This run uses the ASAP7 PDK with modified .lib files. The gates' delay, capacitance and power values were changed, so the results differ from those of the original ASAP7. The other PDK files (.lef, .gds, wire RC) are unchanged.

`config.mk`:
```
export PLATFORM = asap7
export DESIGN_NAME = seg7_scan_driver_flat
export DESIGN_NICKNAME = d
export VERILOG_FILES = /design/src/rtl/seg7_pkg.sv /design/src/rtl/seg7_scan_driver_if.sv /design/src/rtl/seg7_decode.sv /design/src/rtl/seg7_scan_driver.sv /design/src/flat_wrapper.sv
export SDC_FILE = /design/constraint.sdc
export NUM_CORES = 1
export LEC_CHECK = 0
export ABC_AREA = 1
export BC_NLDM_LIB_FILES = /design/modified/asap7sc7p5t_AO_RVT_FF_nldm_211120.lib /design/modified/asap7sc7p5t_INVBUF_RVT_FF_nldm_220122.lib /design/modified/asap7sc7p5t_OA_RVT_FF_nldm_211120.lib /design/modified/asap7sc7p5t_SIMPLE_RVT_FF_nldm_211120.lib /design/modified/asap7sc7p5t_SEQ_RVT_FF_nldm_220123.lib
export BUFFER_PORTS_ARGS = -buffer_cell BUFx2_ASAP7_75t_R
export CORE_MARGIN = 0.5
export CORE_UTILIZATION = 40
export CORNER = BC
export CTS_CLUSTER_DIAMETER = 5
export CTS_CLUSTER_SIZE = 28
export DETAILED_ROUTE_END_ITERATION = 7
export GPL_ROUTABILITY_DRIVEN = 0
export PLACE_DENSITY = 0.6
export SYNTH_ARGS = -nofsm -noshare
export SYNTH_HDL_FRONTEND = slang
export SYNTH_HIERARCHICAL = 1
export SYNTH_MINIMUM_KEEP_SIZE = 0
export SYNTH_SLANG_ARGS = --single-unit
```
`constraint.sdc`:
```
# times in ps, capacitances in fF
create_clock -name clk -period 216 [get_ports clk]
set_input_delay 21.6 -clock clk [delete_from_list [all_inputs] [get_ports clk]]
set_output_delay 21.6 -clock clk [all_outputs]
set_load 2 [all_outputs]
```
`src/rtl/seg7_pkg.sv`:
```
// Shared types and constants for the seven-segment scan driver.
// Segment patterns are active-high, bit 0 = segment a.
package seg7_pkg;

    typedef enum logic {
        BLANK,
        DRIVE
    } phase_e;

    localparam logic [6:0] SEG_OFF = 7'h00;

    // Entry n is the pattern for hex digit n (index 15 first).
    localparam logic [15:0][6:0] SEG_LUT = {
        7'h71, 7'h79, 7'h5e, 7'h39,
        7'h7c, 7'h77, 7'h67, 7'h7f,
        7'h07, 7'h7d, 7'h6d, 7'h66,
        7'h4f, 7'h5b, 7'h06, 7'h3f
    };

endpackage

```
`src/rtl/seg7_scan_driver_if.sv`:
```
// Display bus: value/strobe from the producer, pin-level outputs back.
// The producer side is the master; the scan driver is the slave.
interface seg7_scan_driver_if #(
    parameter int NUM_DIGITS = 4
);
    logic [4*NUM_DIGITS-1:0] hex_in;
    logic [NUM_DIGITS-1:0]   dp_in;
    logic [NUM_DIGITS-1:0]   en_in;
    logic                    load;
    logic [6:0]              seg;
    logic                    dp;
    logic [NUM_DIGITS-1:0]   an;
    logic                    frame_start;

    modport master (
        output hex_in, dp_in, en_in, load,
        input  seg, dp, an, frame_start
    );

    modport slave (
        input  hex_in, dp_in, en_in, load,
        output seg, dp, an, frame_start
    );
endinterface

```
`src/rtl/seg7_decode.sv`:
```
// Combinational hex-nibble to seven-segment lookup (active-high).
module seg7_decode
    import seg7_pkg::*;
(
    input  logic [3:0] hex,
    output logic [6:0] seg
);

    assign seg = SEG_LUT[hex];

endmodule

```
`src/rtl/seg7_scan_driver.sv`:
```
// Time-multiplexed N-digit seven-segment scanner with frame-coherent updates.
// Optional macro LEADING_ZERO_BLANK_EN suppresses leading zero digits.
module seg7_scan_driver
    import seg7_pkg::*;
#(
    parameter int NUM_DIGITS     = 4,
    parameter int SCAN_DIV       = 100000,
    parameter int BLANK_CYC      = 1000,
    parameter int SEG_ACTIVE_LOW = 0,
    parameter int AN_ACTIVE_LOW  = 1
) (
    input  logic              clk,
    input  logic              rst,
    seg7_scan_driver_if.slave bus
);

    localparam int CNT_W = $clog2(SCAN_DIV);
    localparam int IDX_W = (NUM_DIGITS > 1) ? $clog2(NUM_DIGITS) : 1;
    localparam int HEX_W = 4 * NUM_DIGITS;

    localparam logic [CNT_W-1:0] CNT_LAST   = CNT_W'(SCAN_DIV - 1);
    localparam logic [CNT_W-1:0] BLANK_LAST = CNT_W'(BLANK_CYC - 1);
    localparam logic [IDX_W-1:0] IDX_LAST   = IDX_W'(NUM_DIGITS - 1);

    localparam logic SEG_INV = (SEG_ACTIVE_LOW != 0);
    localparam logic AN_INV  = (AN_ACTIVE_LOW != 0);

    logic [CNT_W-1:0]      cnt_q, cnt_d;
    logic [IDX_W-1:0]      idx_q, idx_d;
    phase_e                phase_q, phase_d;

    logic [HEX_W-1:0]      hex_pend_q, hex_pend_d;
    logic [NUM_DIGITS-1:0] dp_pend_q, dp_pend_d;
    logic [NUM_DIGITS-1:0] en_pend_q, en_pend_d;
    logic [HEX_W-1:0]      hex_act_q, hex_act_d;
    logic [NUM_DIGITS-1:0] dp_act_q, dp_act_d;
    logic [NUM_DIGITS-1:0] en_act_q, en_act_d;

    logic [6:0]            seg_q, seg_d;
    logic                  dp_q, dp_d;
    logic [NUM_DIGITS-1:0] an_q, an_d;
    logic                  fs_q, fs_d;

    logic                  frame_go;
    logic [3:0]            nib;
    logic [6:0]            dec_seg;
    logic                  dp_sel;
    logic                  en_sel;
    logic                  sup_sel;
    logic                  show;
    logic [NUM_DIGITS-1:0] an_sel;
    logic [NUM_DIGITS-1:0] supp;

    always_comb begin
        cnt_d   = cnt_q + 1'b1;
        idx_d   = idx_q;
        phase_d = phase_q;
        if (cnt_q == CNT_LAST) begin
            cnt_d   = '0;
            idx_d   = (idx_q == IDX_LAST) ? '0 : idx_q + 1'b1;
            phase_d = BLANK;
        end else if (cnt_q == BLANK_LAST) begin
            phase_d = DRIVE;
        end
    end

    // Active bank only changes at the top of digit 0's slot.
    assign frame_go = (cnt_q == '0) && (idx_q == '0);

    always_comb begin
        hex_pend_d = bus.load ? bus.hex_in : hex_pend_q;
        dp_pend_d  = bus.load ? bus.dp_in  : dp_pend_q;
        en_pend_d  = bus.load ? bus.en_in  : en_pend_q;
        hex_act_d  = frame_go ? hex_pend_q : hex_act_q;
        dp_act_d   = frame_go ? dp_pend_q  : dp_act_q;
        en_act_d   = frame_go ? en_pend_q  : en_act_q;
    end

`ifdef LEADING_ZERO_BLANK_EN
    // Walk from the MSB; the chain breaks at the first shown enabled digit.
    always_comb begin
        logic chain;
        supp  = '0;
        chain = 1'b1;
        for (int k = NUM_DIGITS - 1; k >= 0; k--) begin
            supp[k] = chain && (k != 0) && !dp_act_q[k]
                      && (hex_act_q[4*k +: 4] == 4'h0);
            if (en_act_q[k] && !supp[k]) begin
                chain = 1'b0;
            end
        end
    end
`else
    assign supp = '0;
`endif

    always_comb begin
        nib     = 4'h0;
        dp_sel  = 1'b0;
        en_sel  = 1'b0;
        sup_sel = 1'b0;
        an_sel  = '0;
        for (int k = 0; k < NUM_DIGITS; k++) begin
            if (idx_q == IDX_W'(k)) begin
                nib       = hex_act_q[4*k +: 4];
                dp_sel    = dp_act_q[k];
                en_sel    = en_act_q[k];
                sup_sel   = supp[k];
                an_sel[k] = 1'b1;
            end
        end
    end

    seg7_decode u_decode (
        .hex (nib),
        .seg (dec_seg)
    );

    always_comb begin
        show  = (phase_q == DRIVE) && en_sel && !sup_sel;
        seg_d = (show ? dec_seg : SEG_OFF) ^ {7{SEG_INV}};
        dp_d  = (show && dp_sel) ^ SEG_INV;
        an_d  = (show ? an_sel : '0) ^ {NUM_DIGITS{AN_INV}};
        fs_d  = frame_go;
    end

    always_ff @(posedge clk) begin
        if (rst) begin
            cnt_q      <= '0;
            idx_q      <= '0;
            phase_q    <= BLANK;
            hex_pend_q <= '0;
            dp_pend_q  <= '0;
            en_pend_q  <= '0;
            hex_act_q  <= '0;
            dp_act_q   <= '0;
            en_act_q   <= '0;
            seg_q      <= SEG_OFF ^ {7{SEG_INV}};
            dp_q       <= SEG_INV;
            an_q       <= {NUM_DIGITS{AN_INV}};
            fs_q       <= 1'b0;
        end else begin
            cnt_q      <= cnt_d;
            idx_q      <= idx_d;
            phase_q    <= phase_d;
            hex_pend_q <= hex_pend_d;
            dp_pend_q  <= dp_pend_d;
            en_pend_q  <= en_pend_d;
            hex_act_q  <= hex_act_d;
            dp_act_q   <= dp_act_d;
            en_act_q   <= en_act_d;
            seg_q      <= seg_d;
            dp_q       <= dp_d;
            an_q       <= an_d;
            fs_q       <= fs_d;
        end
    end

    assign bus.seg         = seg_q;
    assign bus.dp          = dp_q;
    assign bus.an          = an_q;
    assign bus.frame_start = fs_q;

endmodule

```
`src/flat_wrapper.sv`:
```
// flat-port wrapper written by rule: the top's interface ports become plain ports
module seg7_scan_driver_flat import seg7_pkg::*;
#(
    parameter int NUM_DIGITS     = 4,
    parameter int SCAN_DIV       = 100000,
    parameter int BLANK_CYC      = 1000,
    parameter int SEG_ACTIVE_LOW = 0,
    parameter int AN_ACTIVE_LOW  = 1
)
  (clk, rst, bus_hex_in, bus_dp_in, bus_en_in, bus_load, bus_seg, bus_dp, bus_an, bus_frame_start);
  seg7_scan_driver_if #(.NUM_DIGITS(NUM_DIGITS)) bus_i ();
  input  logic clk;
  input  logic rst;
  input wire logic [$bits(bus_i.hex_in)-1:0] bus_hex_in;
  input wire logic [$bits(bus_i.dp_in)-1:0] bus_dp_in;
  input wire logic [$bits(bus_i.en_in)-1:0] bus_en_in;
  input wire logic [$bits(bus_i.load)-1:0] bus_load;
  output wire logic [$bits(bus_i.seg)-1:0] bus_seg;
  output wire logic [$bits(bus_i.dp)-1:0] bus_dp;
  output wire logic [$bits(bus_i.an)-1:0] bus_an;
  output wire logic [$bits(bus_i.frame_start)-1:0] bus_frame_start;
  assign bus_i.hex_in = bus_hex_in;
  assign bus_i.dp_in = bus_dp_in;
  assign bus_i.en_in = bus_en_in;
  assign bus_i.load = bus_load;
  assign bus_seg = bus_i.seg;
  assign bus_dp = bus_i.dp;
  assign bus_an = bus_i.an;
  assign bus_frame_start = bus_i.frame_start;
  seg7_scan_driver #(.NUM_DIGITS(NUM_DIGITS), .SCAN_DIV(SCAN_DIV), .BLANK_CYC(BLANK_CYC), .SEG_ACTIVE_LOW(SEG_ACTIVE_LOW), .AN_ACTIVE_LOW(AN_ACTIVE_LOW)) u_core (.clk(clk), .rst(rst), .bus(bus_i));
endmodule
```
`asap7_excerpts/config.mk`:
```
# Some lines of asap7/config.mk
# A value set with ?= is a default, which the design's own settings replace.
export DONT_USE_CELLS          = *x1p*_ASAP7* *xp*_ASAP7*
export DONT_USE_CELLS          += SDF* ICG*
export PLACE_DENSITY ?= 0.60
export MIN_ROUTING_LAYER       ?= M2
export MIN_CLK_ROUTING_LAYER   ?= M4
export MAX_ROUTING_LAYER       ?= M7
```
`asap7_excerpts/tech.lef`:
```
# Some lines of asap7/lef/asap7_tech_1x_201209.lef
LAYER M2
  TYPE ROUTING ;
  DIRECTION HORIZONTAL ;
  WIDTH 0.018 ;
  PITCH 0.045 0.036 ;
END M2
LAYER M3
  TYPE ROUTING ;
  DIRECTION VERTICAL ;
  PITCH 0.036 ;
  WIDTH 0.018 ;
END M3
LAYER M4
  TYPE ROUTING ;
  DIRECTION HORIZONTAL ;
  PITCH 0.048 ;
  WIDTH 0.024 ;
END M4
LAYER M5
  TYPE ROUTING ;
  DIRECTION VERTICAL ;
  PITCH 0.048 ;
  WIDTH 0.024 ;
END M5
LAYER M6
  TYPE ROUTING ;
  DIRECTION HORIZONTAL ;
  PITCH 0.064 ;
  WIDTH 0.032 ;
END M6
LAYER M7
  TYPE ROUTING ;
  DIRECTION VERTICAL ;
  PITCH 0.064 ;
  WIDTH 0.032 ;
  TYPE ROUTING ;
  DIRECTION VERTICAL ;
END M7
# Some lines of asap7/lef/asap7sc7p5t_28_R_1x_220121a.lef
SITE asap7sc7p5t
  CLASS CORE ;
  SIZE 0.054 BY 0.270 ;
END asap7sc7p5t
```
`asap7_excerpts/setRC.tcl`:
```
# Some lines of asap7/setRC.tcl
# Resistance in kohm and capacitance in fF, per um of wire. Final timing uses extracted values instead.
set_layer_rc -layer M2 -resistance 4.62311E-02 -capacitance 1.84542E-01
set_layer_rc -layer M3 -resistance 3.63251E-02 -capacitance 1.53955E-01
set_layer_rc -layer M4 -resistance 2.03083E-02 -capacitance 1.89434E-01
set_layer_rc -layer M5 -resistance 1.93005E-02 -capacitance 1.71593E-01
set_layer_rc -layer M6 -resistance 1.18619E-02 -capacitance 1.76146E-01
set_layer_rc -layer M7 -resistance 1.25311E-02 -capacitance 1.47030E-01
set_wire_rc -signal -resistance 3.23151E-02 -capacitance 1.73323E-01
set_wire_rc -clock -resistance 5.13971E-02 -capacitance 1.44549E-01
```
`asap7_excerpts/modified/cells.lib`:
```
/* modified .lib (not the original values) */
/* Excerpt of the modified library that the flow read. Cells: for some kinds of gate, the type with
   the most instances after synthesis of run 1. It also covers part of the worst setup path after
   layout of run 1. Some of that path's arcs have their delay table, with only the index points near
   the path's slews and loads. Where several tables fit an arc's edges, the slowest sets its delay;
   tables that set no delay on this path are left out. The other tables are samples, cut to their
   first index points. Units and nominal conditions, the same in each file, are given once.
   Everything else is left out. */
/* /design/modified/asap7sc7p5t_AO_RVT_FF_nldm_211120.lib (modified) */
library (asap7sc7p5t_AO_RVT_FF_nldm_211120) {
  delay_model : table_lookup;
  capacitive_load_unit (1,ff);
  leakage_power_unit : "1pW";
  time_unit : "1ps";
  voltage_unit : "1V";
  input_threshold_pct_fall : 50;
  input_threshold_pct_rise : 50;
  nom_voltage : 0.77;
  output_threshold_pct_fall : 50;
  output_threshold_pct_rise : 50;
  slew_lower_threshold_pct_fall : 10;
  slew_lower_threshold_pct_rise : 10;
  slew_upper_threshold_pct_fall : 90;
  slew_upper_threshold_pct_rise : 90;
  lu_table_template (delay_template_7x7_x1) {
    variable_1 : input_net_transition;
    variable_2 : total_output_net_capacitance;
  }
  cell (AOI21x1_ASAP7_75t_R) {
    area : 0.11664;
    leakage_power () {
      value : 56.5548;
    }
    pin (Y) {
      direction : output;
      function : "(!A1 * !B) + (!A2 * !B)";
      max_capacitance : 23.04;
      timing () {
        related_pin : "B";
        timing_sense : negative_unate;
        timing_type : combinational;
        when : "(A1 * !A2)";
        cell_rise (delay_template_7x7_x1) {
          index_1 ("5, 10, 20");
          index_2 ("0.36, 0.72, 1.44");
          values ( \
            "5.06832, 5.83217, 7.29212", \
            "6.19852, 6.96433, 8.4412", \
            "7.79001, 8.81211, 10.6681" \
          );
        }
      }
    }
    pin (A1) {
      direction : input;
      capacitance : 1.41336;
    }
    pin (A2) {
      direction : input;
      capacitance : 1.24234;
    }
    pin (B) {
      direction : input;
      capacitance : 1.41545;
    }
  }
}
/* /design/modified/asap7sc7p5t_INVBUF_RVT_FF_nldm_220122.lib (modified) */
library (asap7sc7p5t_INVBUF_RVT_FF_nldm_211120) {
  lu_table_template (delay_template_7x7_x1) {
    variable_1 : input_net_transition;
    variable_2 : total_output_net_capacitance;
  }
  power_lut_template (power_template_7x7_x1) {
    variable_1 : input_transition_time;
    variable_2 : total_output_net_capacitance;
  }
  cell (BUFx2_ASAP7_75t_R) {
    area : 0.0729;
    leakage_power () {
      value : 60.0152;
    }
    pin (Y) {
      direction : output;
      function : "A";
      max_capacitance : 92.16;
      timing () {
        related_pin : "A";
        timing_sense : positive_unate;
        timing_type : combinational;
        cell_rise (delay_template_7x7_x1) {
          index_1 ("5, 10, 20");
          index_2 ("1.44, 2.88, 5.76");
          values ( \
            "8.08479, 9.54185, 12.1255", \
            "9.05625, 10.5096, 13.0949", \
            "10.7779, 12.2221, 14.8008" \
          );
        }
      }
    }
    pin (A) {
      direction : input;
      capacitance : 0.698221;
    }
  }
  cell (INVx1_ASAP7_75t_R) {
    area : 0.04374;
    leakage_power () {
      value : 22.5052;
    }
    pin (Y) {
      direction : output;
      function : "!A";
      max_capacitance : 46.08;
      timing () {
        related_pin : "A";
        timing_sense : negative_unate;
        timing_type : combinational;
        cell_fall (delay_template_7x7_x1) {
          index_1 ("10, 20, 40");
          index_2 ("0.72, 1.44, 2.88, 5.76");
          values ( \
            "4.19641, 5.63506, 8.07249, 12.762", \
            "5.28339, 7.21374, 10.1948, 15.0869", \
            "6.63922, 9.24186, 13.273, 19.3474" \
          );
        }
      }
      internal_power () {
        related_pin : "A";
        rise_power (power_template_7x7_x1) {
          index_1 ("5, 10, 20");
          index_2 ("0.72, 1.44, 2.88");
          values ( \
            "0.12333, 0.127019, 0.130045", \
            "0.118746, 0.120966, 0.123212", \
            "0.120347, 0.121214, 0.121938" \
          );
        }
      }
    }
    pin (A) {
      direction : input;
      capacitance : 1.0119;
    }
  }
}
/* /design/modified/asap7sc7p5t_OA_RVT_FF_nldm_211120.lib (modified) */
library (asap7sc7p5t_OA_RVT_FF_nldm_211120) {
  lu_table_template (delay_template_7x7_x1) {
    variable_1 : input_net_transition;
    variable_2 : total_output_net_capacitance;
  }
  power_lut_template (power_template_7x7_x1) {
    variable_1 : input_transition_time;
    variable_2 : total_output_net_capacitance;
  }
  cell (OA21x2_ASAP7_75t_R) {
    area : 0.10206;
    leakage_power () {
      value : 107.738;
    }
    pin (Y) {
      direction : output;
      function : "(A1 * B) + (A2 * B)";
      max_capacitance : 92.16;
      timing () {
        related_pin : "B";
        timing_sense : positive_unate;
        timing_type : combinational;
        when : "(A1 * !A2)";
        cell_fall (delay_template_7x7_x1) {
          index_1 ("20, 40");
          index_2 ("1.44, 2.88");
          values ( \
            "15.158, 17.0802", \
            "19.0872, 21.1352" \
          );
        }
      }
      internal_power () {
        related_pin : "B";
        when : "(!A1 * A2)";
        rise_power (power_template_7x7_x1) {
          index_1 ("5, 10, 20");
          index_2 ("1.44, 2.88");
          values ( \
            "0.227733, 0.238272", \
            "0.221545, 0.231384", \
            "0.216556, 0.223598" \
          );
        }
      }
    }
    pin (A1) {
      direction : input;
      capacitance : 0.630724;
    }
    pin (A2) {
      direction : input;
      capacitance : 0.66146;
    }
    pin (B) {
      direction : input;
      capacitance : 0.649047;
    }
  }
}
/* /design/modified/asap7sc7p5t_SIMPLE_RVT_FF_nldm_211120.lib (modified) */
library (asap7sc7p5t_SIMPLE_RVT_FF_nldm_250407) {
  lu_table_template (delay_template_7x7) {
    variable_1 : input_net_transition;
    variable_2 : total_output_net_capacitance;
  }
  cell (AND3x1_ASAP7_75t_R) {
    area : 0.08748;
    cell_leakage_power : 46.4273;
    leakage_power () {
      value : 46.4273;
    }
    pin (Y) {
      direction : output;
      function : "(A * B * C)";
      max_capacitance : 46.08;
      timing () {
        related_pin : "A";
        timing_sense : positive_unate;
        timing_type : combinational;
        cell_rise (delay_template_7x7) {
          index_1 ("5, 10, 20");
          index_2 ("0.72, 1.44");
          values ( \
            "12.1861, 14.1667", \
            "13.1577, 15.1272", \
            "15.0834, 17.0633" \
          );
        }
      }
    }
    pin (A) {
      direction : input;
      capacitance : 0.999583;
    }
    pin (B) {
      direction : input;
      capacitance : 0.937044;
    }
    pin (C) {
      direction : input;
      capacitance : 0.987488;
    }
  }
  cell (NAND2x1_ASAP7_75t_R) {
    area : 0.08748;
    cell_leakage_power : 43.8137;
    leakage_power () {
      value : 43.8137;
    }
    pin (Y) {
      direction : output;
      function : "(!A) + (!B)";
      max_capacitance : 46.08;
      timing () {
        related_pin : "A";
        timing_sense : negative_unate;
        timing_type : combinational;
        cell_rise (delay_template_7x7) {
          index_1 ("5, 10, 20");
          index_2 ("0.72, 1.44");
          values ( \
            "9.22838, 11.6111", \
            "11.1788, 13.5758", \
            "14.6302, 17.4822" \
          );
        }
      }
    }
    pin (A) {
      direction : input;
      capacitance : 1.55373;
    }
    pin (B) {
      direction : input;
      capacitance : 1.55599;
    }
  }
  cell (NOR2x1_ASAP7_75t_R) {
    area : 0.08748;
    cell_leakage_power : 44.038;
    leakage_power () {
      value : 44.038;
    }
    pin (Y) {
      direction : output;
      function : "(!A * !B)";
      max_capacitance : 46.08;
      timing () {
        related_pin : "A";
        timing_sense : negative_unate;
        timing_type : combinational;
        cell_rise (delay_template_7x7) {
          index_1 ("5, 10, 20, 40, 80");
          index_2 ("0.72, 1.44, 2.88, 5.76, 11.52");
          values ( \
            "4.87375, 6.23068, 8.88466, 14.1311, 24.5851", \
            "5.74918, 7.14942, 9.81667, 15.08, 25.5498", \
            "6.87701, 8.54648, 11.5102, 16.8227, 27.3173", \
            "8.3927, 10.4469, 13.9927, 20.0412, 30.7289", \
            "10.1563, 12.9038, 17.412, 24.775, 37.0653" \
          );
        }
        cell_fall (delay_template_7x7) {
          index_1 ("10, 20, 40, 80");
          index_2 ("0.72, 1.44, 2.88, 5.76, 11.52");
          values ( \
            "6.01696, 7.29639, 9.75583, 14.571, 24.0877", \
            "7.64563, 9.26749, 11.9876, 16.8323, 26.3607", \
            "9.84174, 11.9761, 15.5111, 21.2769, 30.964", \
            "12.8239, 15.5659, 20.2331, 27.7978, 39.7026" \
          );
        }
      }
    }
    pin (A) {
      direction : input;
      capacitance : 1.13302;
    }
    pin (B) {
      direction : input;
      capacitance : 1.14836;
    }
  }
  cell (NOR2x2_ASAP7_75t_R) {
    area : 0.1458;
    pin (Y) {
      direction : output;
      function : "(!A * !B)";
      max_capacitance : 92.16;
      timing () {
        related_pin : "B";
        timing_sense : negative_unate;
        timing_type : combinational;
        cell_rise (delay_template_7x7) {
          index_1 ("10, 20, 40");
          index_2 ("1.44, 2.88, 5.76");
          values ( \
            "5.31105, 6.80145, 9.51691", \
            "6.57284, 8.54705, 11.7434", \
            "8.26603, 10.8252, 15.0094" \
          );
        }
      }
    }
    pin (A) {
      direction : input;
      capacitance : 2.19264;
    }
    pin (B) {
      direction : input;
      capacitance : 2.31564;
    }
  }
  cell (OR2x2_ASAP7_75t_R) {
    area : 0.08748;
    cell_leakage_power : 126.023;
    leakage_power () {
      value : 126.023;
    }
    pin (Y) {
      direction : output;
      function : "(A) + (B)";
      max_capacitance : 92.16;
      timing () {
        related_pin : "A";
        timing_sense : positive_unate;
        timing_type : combinational;
        cell_rise (delay_template_7x7) {
          index_1 ("5, 10, 20");
          index_2 ("1.44, 2.88, 5.76");
          values ( \
            "9.2844, 10.8154, 13.5142", \
            "10.2989, 11.8258, 14.5297", \
            "12.2108, 13.7378, 16.4345" \
          );
        }
      }
    }
    pin (A) {
      direction : input;
      capacitance : 0.643013;
    }
    pin (B) {
      direction : input;
      capacitance : 0.640687;
    }
  }
  cell (XOR2x2_ASAP7_75t_R) {
    area : 0.16038;
    cell_leakage_power : 110.404;
    leakage_power () {
      value : 110.404;
    }
    pin (Y) {
      direction : output;
      function : "(A * !B) + (!A * B)";
      max_capacitance : 92.16;
      timing () {
        related_pin : "A";
        timing_sense : non_unate;
        timing_type : combinational;
        cell_rise (delay_template_7x7) {
          index_1 ("5, 10");
          index_2 ("1.44, 2.88");
          values ( \
            "25.5833, 28.4465", \
            "27.2084, 30.0762" \
          );
        }
      }
    }
    pin (A) {
      direction : input;
      capacitance : 1.54353;
    }
    pin (B) {
      direction : input;
      capacitance : 1.6767;
    }
  }
}
/* /design/modified/asap7sc7p5t_SEQ_RVT_FF_nldm_220123.lib (modified) */
library (asap7sc7p5t_SEQ_RVT_FF_nldm_220123) {
  lu_table_template (delay_template_7x7) {
    variable_1 : input_net_transition;
    variable_2 : total_output_net_capacitance;
  }
  power_lut_template (passive_power_template_7x1) {
    variable_1 : input_transition_time;
  }
  cell (DFFHQNx1_ASAP7_75t_R) {
    area : 0.2916;
    leakage_power () {
      value : 88.9118;
    }
    pin (QN) {
      direction : output;
      function : "IQN";
      max_capacitance : 46.08;
      timing () {
        related_pin : "CLK";
        timing_sense : non_unate;
        timing_type : rising_edge;
        cell_fall (delay_template_7x7) {
          index_1 ("10, 20");
          index_2 ("2.88, 5.76, 11.52");
          values ( \
            "34.0451, 41.0437, 52.7064", \
            "36.1859, 43.1868, 54.8734" \
          );
        }
      }
    }
    pin (CLK) {
      direction : input;
      capacitance : 0.647292;
      internal_power () {
        when : "(!D * !QN)";
        fall_power (passive_power_template_7x1) {
          index_1 ("5, 10");
          values ( \
            "0.788333, 0.78197" \
          );
        }
      }
    }
    pin (D) {
      direction : input;
      capacitance : 0.770474;
    }
    ff (IQN,IQNN) {
      clocked_on : "CLK";
      next_state : "!D";
    }
  }
}
```
The following results are with the modified .lib, not the original.
-- Word-level counts from Yosys, hierarchy flattened
Memory sizes are Yosys's and may differ from the RTL's. A register that Yosys moved wholly into a read port is not among the register bits.
Cells that the tools add are included.
- bitwise gates (word level): 2
- $add $sub $neg: 2
- equality and inequality tests: 5
- reduce and logical (&&, ||, !) cells: 7
- muxes and demuxes: 18
- operators with widths (operator ; count):
    $mux W4 ; 5
    $add A17 B1 Y17 const B ; 1
    $eq A17 B10 Y1 const B ; 1
    $eq A17 B17 Y1 const B ; 1
    $logic_not A17 Y1 ; 1
    $mux W1 ; 12
    $eq A2 B2 Y1 const B ; 2
    $not A4 Y4 ; 1
    $reduce_or A2 Y1 ; 2
    $logic_and A1 B1 Y1 ; 3
    $add A2 B1 Y2 const B ; 1
    $eq A2 B1 Y1 const B ; 1
    $logic_not A2 Y1 ; 1
    $mux W2 ; 1
    $not A1 Y1 ; 1
- memories: 1
- output and inout port bits: 13
- word-level logic and storage cells: 47
- input bits: 27
- memory bits (read-only): 112
- register bits after elaboration: 74
- memories (name ; words ; bits a word ; rd ports ; clocked after Yosys merged registers in ; write ports ; RTL line ; text):
    (no name shown) ; 16 ; 7 ; 1 ; 1 ; 0 ; seg7_decode.sv:9 ; assign seg = SEG_LUT[hex];

-- Longest topological paths before layout
Gate-level depths: netlist of run 1.
- depth after elaboration: 8
- mapped depth: 12
- gate-level depth less buffers: 12

-- By module
Netlist of run 1, hierarchy kept.
- by module, submodules not included (module ; cells an instance ; area an instance (sq um) ; sequential area each (sq um) ; times used):
    seg7_scan_driver ; 456 ; 63.408 ; 23.620 ; 1
    seg7_decode ; 36 ; 3.747 ; 0.000 ; 1

-- Least setup slack after synthesis of run 1
OpenSTA, ideal clock, no wires.
- path type: register -> register
- start point: register u_core.idx_q[1]
- end point: register u_core.seg_q[3], in the netlist u_core/bus.seg[3]
- path slack: 34.3 ps
- period minus slack after synthesis: 181.7 ps
- library setup time: 12.0 ps
- cell stages (with the launch flop): 11
- buffers on the path: 0
- required time: 204.0 ps
- arrival time: 169.7 ps
- cell sequence: DFFHQNx1 -> NOR2x1 -> AO22x1 -> AO221x1 -> NOR2x2 -> NOR2x2 -> NOR2x1 -> NOR2x1 -> NOR2x2 -> INVx1 -> NOR2x1
- elaborated cells between the ends (all ways): 15
- classes of those cells: eq/ne (3); mux (8); bitwise (1); reduce/logical (3)
- RTL lines (item ; RTL line ; text):
    start, declared ; seg7_scan_driver.sv:29 ; logic [IDX_W-1:0] idx_q, idx_d;
    start signal, assigned ; seg7_scan_driver.sv:144 ; idx_q <= idx_d;
    $logic_not A2 Y1 ; seg7_scan_driver.sv:104 ; if (idx_q == IDX_W'(k)) begin
    $mux W4 (3 in series) ; seg7_scan_driver.sv:104 ;
    $mux W4 (*) ; seg7_scan_driver.sv:104 ;
    net u_core.nib[1] ; seg7_scan_driver.sv:45 ; logic [3:0] nib;
    end, declared ; seg7_scan_driver.sv:39 ; logic [6:0] seg_q, seg_d;
Mark *: on every way through the listed nets, which the timed path passes. The rest lies on a longest branch.
A chain may end at the register's enable or synchronous reset.

-- Final worst setup path of run 1
- start point: register u_core.idx_q[1]
- end point: register u_core.seg_q[1], in the netlist u_core/bus.seg[1]
The elaborated chain is that of the path after synthesis.

-- Use of the excerpt's cells after synthesis of run 1
- cells by type (library cell ; count ; area (sq um)):
    INVx1 ; 96 ; 4.199
    DFFHQNx1 ; 81 ; 23.620
    OA21x2 ; 53 ; 5.409
    NOR2x1 ; 44 ; 3.849
    AOI21x1 ; 36 ; 4.199
    OR2x2 ; 12 ; 1.050
    NOR2x2 ; 10 ; 1.458
    BUFx2 ; 10 ; 0.729
    AND3x1 ; 7 ; 0.612
    NAND2x1 ; 6 ; 0.525
    XOR2x2 ; 3 ; 0.481
    other types (24) ; 134 ; 21.024
    all cells ; 492 ; 67.155

-- Worst setup path after layout of run 1, arc by arc
With extracted wires. A load is pins plus wire; the timer also models wire resistance, so a delay can differ from the table's value at that load.
- path type: register -> register
- launch clock arrival: 31.2 ps
- arcs (library cell ; arc ; edge in and out ; wire delay to the input (ps) ; input transition (ps) ; load (fF) ; arc delay (ps)):
    DFFHQNx1 ; CLK to QN ; rise to fall ; 0.0 ; 14.4 ; 7.08 ; 44.4
    NOR2x1 ; A to Y ; fall to rise ; 0.3 ; 36.6 ; 8.44 ; 24.0
    INVx1 ; A to Y ; rise to fall ; 0.9 ; 40.0 ; 3.95 ; 15.4
    OA21x2 ; B to Y ; fall to fall ; 0.1 ; 20.7 ; 1.51 ; 15.3
    AOI22x1 ; A1 to Y ; fall to rise ; 0.1 ; 7.3 ; 10.51 ; 25.7
    NOR2x1 ; A to Y ; rise to fall ; 1.8 ; 55.2 ; 3.40 ; 18.4
    NOR2x2 ; B to Y ; fall to rise ; 0.2 ; 22.1 ; 4.02 ; 10.0
    NOR2x1 ; A to Y ; rise to fall ; 0.2 ; 13.5 ; 1.44 ; 7.9
    AOI21x1 ; B to Y ; fall to rise ; 0.1 ; 9.0 ; 1.04 ; 7.4
    INVx1 ; A to Y ; rise to fall ; 0.1 ; 12.8 ; 1.18 ; 5.5
    NOR2x1 ; A to Y ; fall to rise ; 0.1 ; 6.6 ; 0.83 ; 5.3
- arrival time: 214.5 ps
- required time: 239.5 ps
- path slack: 25.0 ps

The following results are with the modified .lib, not the original.
==> summary.md, run 1 <==
| Metric | Value |
|---|---|
| Port bufs | `39` |
| Mapped Avg Cell Area | `0.136 um2` |
| CP Class | `flip-flop to flip-flop` |
| Nature of the critical path startpoint | `flip-flop` |
| WL final | `1.04 mm` |
| Die height | `14.0 um` |
| RR Startpoint | `u_core/idx_q[1]$_SDFFE_PP0P_` |
| CP bufs+invs | `2` |
| Nets | `575` |
| Global-route wire length before repair | `1.82 mm` |
| DRC viols | `0` |
| Largest net degree at the start of global routing | `28` |
| Bufs on Longest Clock Path | `2` |
| Fill cell count | `830` |
| Worst skew pair latency | `31 ps` |
| CP Cell Sequence | `NOR2x1 > INVx1 > OA21x2 > AOI22x1 > NOR2x1 > NOR2x2 > NOR2x1 > AOI21x1 > INVx1 > NOR2x1` |
| CP max FO | `8` |
| Drt initial violations | `82` |
| Clock skew | `2.75 ps` |
| Core area | `164 um2` |
| Worst Setup End Kind | `flip-flop` |
| Register area | `23.6 um2` |
| Row cnt | `47` |
| CP delay by family, top | `simple AND/OR/NAND/NOR gates` |
| Reg clk slew, reported paths | `15 ps` |
| Max Slew Vio Count | `0` |
| Largest area contributor in the netlist | `DFFHQNx1` |
| N_diodes | `0` |
| Die X | `14.0 um` |
| Worst VDD drop | `5.15 mV` |
| Distinct cells, synth | `35` |
| Highest cell delay on the worst timing path | `44 ps` |
| Vias | `3,943` |
| Fin crit share | `88.4%` |
| Synth Instances | `492` |
| Worst R2R Path Depth | `10` |
| H-tree levels | `3` |
| Status | `finished, final reports clean` |
| Post-synthesis sequential area ratio | `35.2%` |
| Post-layout min period | `191 ps` |
| Reg2reg end | `u_core/bus.seg[1]$_SDFF_PP0_` |
| Post-CTS resize count | `0` |
| Clock Sinks | `81` |
| Hold Fails Final Rpt | `0` |
| Relative slew slack | `68.6%` |
| DP Wirelength | `787 um` |
| Drt pass-1 iters | `3` |
| Worst path most repeated cell | `NOR2x1` |
| Initial Util | `41.0%` |
| Synth warn | `34` |
| Synthesized flop and latch total | `81` |
| Post-CTS Setup Bufs | `0` |
| R2R setup slack | `25 ps` |
| Endpoint of the worst hold path | `u_core/dp_pend_q[0]$_SDFFE_PP0P_` |
| GR Util All Layers | `7.25%` |
| Area occupied by multi-input gates | `36.2 um2` |
| Count of final setup violators | `0` |
| Pwr dens | `19,700 mW/mm2` |
| Synth top area cells | `DFFHQNx1 35%, NOR3x1 9.8%, NOR3x2 9.1%` |
| Hold Path Class | `primary input to flip-flop` |
| Ports | `40` |
| Num CTS Buffers | `9` |
| RSZ-0062 raised after global routing | `false` |
| Leakage power | `32.6 nW` |
| Synth top cells by count | `96 x INVx1, 81 x DFFHQNx1, 53 x OA21x2, 44 x NOR2x1, 41 x NOR3x1` |
| Slowest cell on the critical path | `DFFHQNx1` |
| GR Overflow Total | `0` |
| Main synth FF type | `DFFHQNx1` |
| Async set-reset flop share out of synthesis | `0%` |
| Post-DRT Antenna Nets | `0` |
| Critical path arrival | `215 ps` |
| WP data required | `239 ps` |
| WHS Path Cells | `3` |
| CTS tree | `built` |
| Total Die Area | `195 um2` |
| Setup WS pre-CTS | `22.7 ps` |
| Vias in the first global route | `3,953` |
| HP Start | `bus_dp_in[0]` |
| Layout area overhead | `11.1%` |
| Synth Cell Area | `67.2 um2` |
| Cell with the most instances after synthesis | `INVx1` |
| Final WS setup | `25.0 ps` |
| Yosys top cell area share | `35.2%` |
| Vias per Instance | `6.10` |
| Max-cap violations | `0` |
| Syn nets | `519` |
| Worst Tran Pin Value | `100 ps` |
| Wire length per cell after detailed routing | `1.61 um` |
| Fmax | `5230 MHz` |
| Setup_tns | `0 ps` |
| Fraction of layout cells with a size suffix above 1 | `36.8%` |
| Root buffer cell | `BUFx4` |
==> state kept, by name, indices dropped and copies added (netlist names) <==
signal and cells:
u_core/bus.dp 1, u_core/bus.seg 7, u_core/dp_pend_q 4, u_core/bus.an 4, u_core/idx_q 2, u_core/dp_act_q 4, u_core/bus.frame_start 1, u_core/phase_q 1
u_core/hex_pend_q 16, u_core/en_pend_q 4, u_core/cnt_q 17, u_core/en_act_q 4, u_core/hex_act_q 16
==> per-layer routing <==
layer / GRT usage [%] / wire length, um
M7: 0 / 0
M5: 2.43 / 26
M3: 14.0 / 513
M4: 1.88 / 43
M2: 17.1 / 459
M6: 0 / 0
==> placed cells by master, fill, tap and decap left out, drive strengths merged <==
cell / count
AO21: 8
DFFHQN: 81
AOI22: 10
OR3: 3
BUF: 81
XOR2: 3
AND3: 7
OA21: 53
AO221: 1
AO22: 2
AOI21: 36
INV: 107
AO31: 2
OR2: 15
NOR3: 62
OR4: 8
OR5: 2
AND4: 5
NOR2: 54
NAND2: 7
AND2: 5
==> logic make-up after synthesis <==
logic type,after synthesis,share of synthesized area (%)
simple gates,168,34.4
buf+inv,128,10.9
compound gates,112,18.8
flops,81,35.2
xor+xnor,3,0.716
==> worst max-delay path by stage <==
| stage | start | to | cells after the start |
|---|---|---|---|
| 2_1_floorplan | u_core/idx_q[1]$_SDFFE_PP0P_ | u_core/bus.seg[3]$_SDFF_PP0_ | 10 |
| 3_3_place_gp | u_core/idx_q[1]$_SDFFE_PP0P_ | u_core/bus.seg[3]$_SDFF_PP0_ | 11 |
| 3_5_place_dp | u_core/idx_q[1]$_SDFFE_PP0P_ | u_core/bus.seg[3]$_SDFF_PP0_ | 11 |
| 4_1_cts | u_core/idx_q[1]$_SDFFE_PP0P_ | u_core/bus.seg[1]$_SDFF_PP0_ | 10 |
| 5_1_grt | u_core/idx_q[1]$_SDFFE_PP0P_ | u_core/bus.seg[3]$_SDFF_PP0_ | 12 |
| 6_report | u_core/idx_q[1]$_SDFFE_PP0P_ | u_core/bus.seg[1]$_SDFF_PP0_ | 10 |
==> area by class of cell <==
type                    count  area share, %
clock buffers              13           2.66
multi-input cells         283           48.5
repair buffers             68           6.82
inverters                 105           6.47
well taps                  94           3.67
clock inverters             2          0.215
flip-flops and latches     81           31.7
==> through the flow <==
step,instances,utilization (%),power [mW],instance area (um2),hold WS [ps]
after floorplan,492,-,1.00,67.2,27.1
after global placement,607,43.2,1.02,70.7,34.3
after detailed placement,607,43.2,1.02,70.7,34.4
after CTS,646,45.6,1.48,74.6,5.98
after global routing,646,45.6,1.51,74.6,4.82
final,646,45.6,1.47,74.6,7.40
==> where the power goes <==
group / internal, mW / switching, mW
Clock: 0.216 / 0.244
Sequential: 0.657 / 0.0181
Combinational: 0.124 / 0.207
==> worst reg2reg max path: stages (launching register included) <==
cell and delay (ps):
DFFHQNx1 44, NOR2x1 24, INVx1 16, OA21x2 15
AOI22x1 26, NOR2x1 20, NOR2x2 10, NOR2x1 8
AOI21x1 7, INVx1 6, NOR2x1 5
==> timing repair <==
item                       in CTS  in global routing
hold buffers                   24                  0
hold endpoints to repair       24                  0
setup endpoints to repair       0                  0
Power figures use the tool's default switching activity.
==> run 2, diff against run 1 <==
CORE_UTILIZATION = 50   (was 40)
PLACE_DENSITY = 0.71   (was 0.6)
The following results are with the modified .lib, not the original.
==> run 2 against run 1 <==
Sequential cell count unchanged. Clock skew increased by 0.74 ps. Power down 2.9%. Non-clock buffer count unchanged. Utilization grew 11 points. Sequential power hardly changed. Final cell count is 1.4% lower. Clock-buffer cell count stayed put.
==> summary.md, run 2 (synthesis gave the netlist of run 1 again) <==
| Metric | Value |
|---|---|
| Max Slew Vio Count | `0` |
| Reg power frac | `47.4%` |
| Status | `finished, final reports clean` |
| Hold Path Class | `primary input to flip-flop` |
| Fmax | `5250 MHz` |
| GR Overflow Total | `0` |
| Vias in the first global route | `3,859` |
| CP Class | `flip-flop to flip-flop` |
| Vias | `4,000` |
| WHS Path Cells | `3` |
| Wire length per cell after detailed routing | `1.58 um` |
| N_diodes | `0` |
| Worst VDD drop | `5.30 mV` |
| Worst skew pair latency | `32 ps` |
| Reg clk slew, reported paths | `17 ps` |
| Nets | `575` |
| Highest cell delay on the worst timing path | `45 ps` |
| CP Cell Sequence | `NOR2x1 > AO22x1 > AO221x1 > INVx3 > NOR2x2 > NOR2x2 > NOR2x1 > AOI21x1 > INVx1 > NOR2x1` |
| Largest net degree at the start of global routing | `29` |
| Hold Fails Final Rpt | `0` |
| Drt initial violations | `85` |
| Layout area overhead | `10.2%` |
| Nature of the critical path startpoint | `flip-flop` |
| Core area | `130 um2` |
| Slowest cell on the critical path | `DFFHQNx1` |
| Vias per Instance | `6.28` |
| Fraction of layout cells with a size suffix above 1 | `36.9%` |
| Max-cap violations | `0` |
| WL final | `1.01 mm` |
| Most frequent cells in the layout | `96 x INVx1, 81 x DFFHQNx1, 64 x BUFx2` |
| Post-CTS resize count | `0` |
| Pwr dens | `19,200 mW/mm2` |
| Count of final setup violators | `0` |
| DP Wirelength | `747 um` |
| DRC viols | `0` |
| GR Util All Layers | `8.30%` |
| H-tree levels | `3` |
| Worst Tran Pin Value | `96.7 ps` |
| Fin crit share | `88.2%` |
| Max FFs per register | `17` |
| Final Non-Filler Cells | `637` |
| Relative slew slack | `69.8%` |
| Leakage power | `32.4 nW` |
| Post-CTS Setup Bufs | `0` |
| Worst R2R Path Depth | `10` |
| Combinational Power Share | `23.2%` |
| Clock skew | `3.48 ps` |
| Die height | `12.6 um` |
| Clk pwr share | `29.4%` |
| Largest regs | `u_core/cnt_q: 17 flops, u_core/hex_act_q: 16 flops, u_core/hex_pend_q: 16 flops` |
| Die X | `12.6 um` |
| CP max FO | `8` |
| Int Power | `953 uW` |
| Setup_tns | `0 ps` |
| Bufs on Longest Clock Path | `2` |
| Total Die Area | `158 um2` |
| RSZ-0062 raised after global routing | `false` |
| Sw power | `471 uW` |
| Global-route wire length before repair | `1.71 mm` |
| Switching part of the total power | `33.1%` |
| Root buffer cell | `BUFx4` |
| Post-DRT Antenna Nets | `0` |
| Row cnt | `42` |
| WP data required | `239 ps` |
| DP Cell Count | `597` |
| Port bufs | `39` |
| Critical path arrival | `214 ps` |
| Worst Setup End Kind | `flip-flop` |
| Largest Register | `u_core/cnt_q` |
| Commonest non-fill, non-tap cell in the layout | `INVx1` |
| Num CTS Buffers | `9` |
| CTS tree | `built` |
| Worst path most repeated cell | `NOR2x1` |
| Drt pass-1 iters | `2` |
| Post-layout min period | `191 ps` |
| Clock Sinks | `81` |
| Ports | `40` |
| Initial Util | `51.5%` |
run 2: routing by layer:
| metal | vias to the layer above | routed length, um | GRT usage [%] |
|---|---|---|---|
| M2 | 2177 | 432 | 18.9 |
| M3 | 113 | 502 | 16.1 |
| M6 | 0 | 0 | 0 |
| M5 | 0 | 28 | 2.94 |
| M1 | 1676 | - | - |
| M4 | 34 | 45 | 2.66 |
| M7 | - | 0 | 0 |
run 2: repair_timing:
action / 4_1_cts / 5_1_grt
endpoints found under the hold margin: 16 / 8
hold buffers: 16 / 8
setup endpoints to repair: 0 / 0
run 2: final cells by class:
cell class | count | area (um2)
Fill cell | 696 | 56.4
Multi-Input combinational cell | 283 | 36.2
Clock inverter | 3 | 0.219
Inverter | 105 | 4.83
Tap cell | 84 | 2.45
Sequential cell | 81 | 23.6
Clock buffer | 13 | 1.66
Timing Repair Buffer | 68 | 5.03
run 2: power groups by stage:
| stage | Combinational (mW) | Sequential [mW] | Clock, mW |
|---|---|---|---|
| finish | 0.330 | 0.675 | 0.419 |
| global route | 0.346 | 0.676 | 0.440 |
| global placement | 0.319 | 0.695 | 0 |
| detailed placement | 0.322 | 0.695 | 0 |
| CTS | 0.329 | 0.676 | 0.423 |
| floorplan | 0.312 | 0.693 | 0 |
run 2: path summary, 6_finish.rpt:
| kind | startpoint | end | slack [ps] |
|---|---|---|---|
| setup / recovery | u_core/idx_q[1]$_SDFFE_PP0P_ | u_core/bus.seg[0]$_SDFF_PP0_ | 25 |
| hold reg to reg | u_core/hex_pend_q[1]$_SDFFE_PP0P_ | u_core/hex_act_q[1]$_SDFFE_PP0P_ | 36 |
| hold / removal | bus_hex_in[6] | u_core/hex_pend_q[6]$_SDFFE_PP0P_ | 6 |
| setup reg to reg | u_core/idx_q[1]$_SDFFE_PP0P_ | u_core/bus.seg[0]$_SDFF_PP0_ | 25 |
run 2: metrics by stage:
step / power [mW] / worst slack (ps) / hold slack (ps) / area [um2] / utilization (%)
2_1_floorplan: 1.00 / 34.3 / 27.1 / 67.2 / -
3_3_place_gp: 1.01 / 27.7 / 34.3 / 70.4 / 54.0
3_5_place_dp: 1.02 / 24.0 / 34.4 / 70.4 / 54.0
4_1_cts: 1.43 / 25.9 / 0.0109 / 73.4 / 56.3
5_1_grt: 1.46 / 18.0 / 4.67 / 74.0 / 56.7
6_report: 1.42 / 25.5 / 6.49 / 74.0 / 56.7
run 2: critical path, delay by kind of cell, from the launching register on:
kind	cells	cell delay, ps
and+or+nand+nor	5	55
AOI/OAI and AO/OA	3	62
DFF	1	45
buffers and inverters	2	17
==> run 3, diff against run 2 <==
PLACE_DENSITY = 0.73   (was 0.71)
The following results are with the modified .lib, not the original.
==> run 3 against run 2 <==
Worst hold slack got worse by 0.69 ps. Critical path type unchanged. Largest power group unchanged. Combinational power barely moved. Final cell count down 0.16%. Sequential cell count is the same. Sequential power is essentially flat. Utilization rose by 0.54 points. Via count is 2.9% lower.
==> summary.md, run 3 (synthesis gave the netlist of run 1 again) <==
| Metric | Value |
|---|---|
| Fin crit share | `89.0%` |
| N_diodes | `0` |
| Largest regs | `u_core/cnt_q: 17 flops, u_core/hex_act_q: 16 flops, u_core/hex_pend_q: 16 flops` |
| Area occupied by multi-input gates | `36.2 um2` |
| Drt pass-1 iters | `3` |
| Relative slew slack | `71.6%` |
| Vias | `3,886` |
| H-tree levels | `3` |
| Fill cell count | `641` |
| R2R setup slack | `24 ps` |
| Root buffer cell | `BUFx4` |
| Vias in the first global route | `4,007` |
| RSZ-0062 raised after global routing | `false` |
| Reg clk slew, reported paths | `17 ps` |
| CTS Hold Buffers Added | `24` |
| WL final | `985 um` |
| M3 WL post-DR | `490 um` |
| Sw power | `491 uW` |
| Post-DP Area | `70.3 um2` |
| CTS tree | `built` |
| Fraction of layout cells with a size suffix above 1 | `36.8%` |
| Bufs on Longest Clock Path | `2` |
| Initial Util | `51.5%` |
| Worst VDD drop | `6.55 mV` |
| Max-cap violations | `0` |
| Worst Setup End Kind | `flip-flop` |
| Final Non-Filler Cells | `636` |
| Row cnt | `42` |
| Crit path to | `u_core/bus.seg[3]$_SDFF_PP0_` |
| Post-DRT Antenna Nets | `0` |
| Pwr dens | `20,600 mW/mm2` |
| Hold Path Class | `primary input to flip-flop` |
| DRC viols | `0` |
| Wire length per cell after detailed routing | `1.55 um` |
| Hold Fails Final Rpt | `0` |
| Total Die Area | `158 um2` |
| Hold slack | `5.79 ps` |
| Fmax | `5200 MHz` |
| WP data required | `240 ps` |
| Core area | `130 um2` |
| Global-route wire length before repair | `1.76 mm` |
| Largest net degree at the start of global routing | `29` |
| GR Util All Layers | `8.38%` |
| Worst R2R Path Depth | `12` |
| Drt initial violations | `113` |
| Post-layout min period | `192 ps` |
| Post-CTS resize count | `0` |
| Setup_tns | `0 ps` |
| Combinational Power Share | `21.5%` |
| DP Wirelength | `725 um` |
| Worst Tran Pin Value | `90.8 ps` |
| Ports | `40` |
| Highest cell delay on the worst timing path | `45 ps` |
| CP max FO | `8` |
| RR Startpoint | `u_core/idx_q[1]$_SDFFE_PP0P_` |
| Nets | `574` |
| GR Overflow Total | `0` |
| Port bufs | `39` |
| Commonest non-fill, non-tap cell in the layout | `INVx1` |
| Nature of the critical path startpoint | `flip-flop` |
| Max FFs per register | `17` |
| Vias per Instance | `6.11` |
| Worst skew pair latency | `32 ps` |
| Num CTS Buffers | `9` |
| Cell area after layout | `74.7 um2` |
| Critical path arrival | `216 ps` |
| Switching part of the total power | `32.0%` |
| Reg power frac | `43.9%` |
| WL M4 | `41 um` |
| CP Launch Point | `u_core/idx_q[1]$_SDFFE_PP0P_` |
| Status | `finished, final reports clean` |
| Max Slew Vio Count | `0` |
| Clock skew | `2.68 ps` |
| Clock Sinks | `81` |
| Die height | `12.6 um` |
| Most frequent cells in the layout | `96 x INVx1, 81 x DFFHQNx1, 64 x BUFx2` |
| Register area | `23.6 um2` |
| Int Power | `1.05 mW` |
| Leakage power | `32.9 nW` |
| Reg2reg end | `u_core/bus.seg[3]$_SDFF_PP0_` |
| CP Cell Sequence | `NOR2x1 > INVx1 > OA21x2 > AOI22x1 > INVx4 > NOR2x2 > NOR2x2 > NOR2x1 > NOR2x1 > NOR2x2 > INVx1 > NOR2x1` |
| Post-CTS Setup Bufs | `0` |
| Clk pwr share | `34.6%` |
| DP Cell Count | `596` |
| Largest Register | `u_core/cnt_q` |
| Count of final setup violators | `0` |
| Slowest cell on the critical path | `DFFHQNx1` |
| CP Class | `flip-flop to flip-flop` |
| Layout area overhead | `11.2%` |
| M2 WL | `430 um` |
| Worst path most repeated cell | `NOR2x1` |
| Die X | `12.6 um` |
-- run 3: worst min-delay path by stage --
stage | startpoint | end | slack [ps] | cells past startpoint
floorplan | bus_dp_in[1] | u_core/dp_pend_q[1]$_SDFFE_PP0P_ | 27 | 1
global placement | bus_hex_in[11] | u_core/hex_pend_q[11]$_SDFFE_PP0P_ | 34 | 2
detailed placement | bus_en_in[1] | u_core/en_pend_q[1]$_SDFFE_PP0P_ | 34 | 2
CTS | bus_en_in[1] | u_core/en_pend_q[1]$_SDFFE_PP0P_ | 5 | 3
global route | bus_en_in[3] | u_core/en_pend_q[3]$_SDFFE_PP0P_ | 3 | 3
finish | bus_en_in[1] | u_core/en_pend_q[1]$_SDFFE_PP0P_ | 6 | 3
-- run 3: worst max-delay path: cells and delay by family, from the launching register on --
| kind | cells | cell delay [ps] |
|---|---|---|
| compound gates | 2 | 36 |
| buf+inv | 3 | 30 |
| flops | 1 | 45 |
| simple gates | 7 | 69 |
-- run 3: per-layer routing --
layer | vias up | track usage (%) | share of wire [%]
M5 | 0 | 2.76 | 2.3
M4 | 32 | 2.34 | 4.2
M7 | - | 0 | 0
M2 | 2071 | 19.5 | 44
M6 | 0 | 0 | 0
M1 | 1674 | - | -
M3 | 109 | 16.4 | 50
-- run 3: layout make-up --
class	instances	area share (%)
Timing Repair Buffer	67	6.69
Tap cell	84	3.28
Clock inverter	3	0.410
Sequential cell	81	31.6
Multi-Input combinational cell	283	48.5
Clock buffer	13	3.08
Inverter	105	6.46
-- run 3: per-stage QoR --
stage               utilization, %  worst slack [ps]  total power, mW
global placement              53.9              27.8             1.01
floorplan                        -              34.3             1.00
finish                        57.3              23.7             1.54
CTS                           57.3              25.7             1.54
detailed placement            53.9              23.2             1.02
global route                  57.3              18.3             1.58
-- run 3: power by group through the flow --
stage	clock, mW	combinational [mW]	sequential (mW)
5_1_grt	0.554	0.346	0.676
3_5_place_dp	0	0.321	0.695
4_1_cts	0.538	0.331	0.675
6_report	0.532	0.330	0.675
3_3_place_gp	0	0.319	0.695
2_1_floorplan	0	0.312	0.693
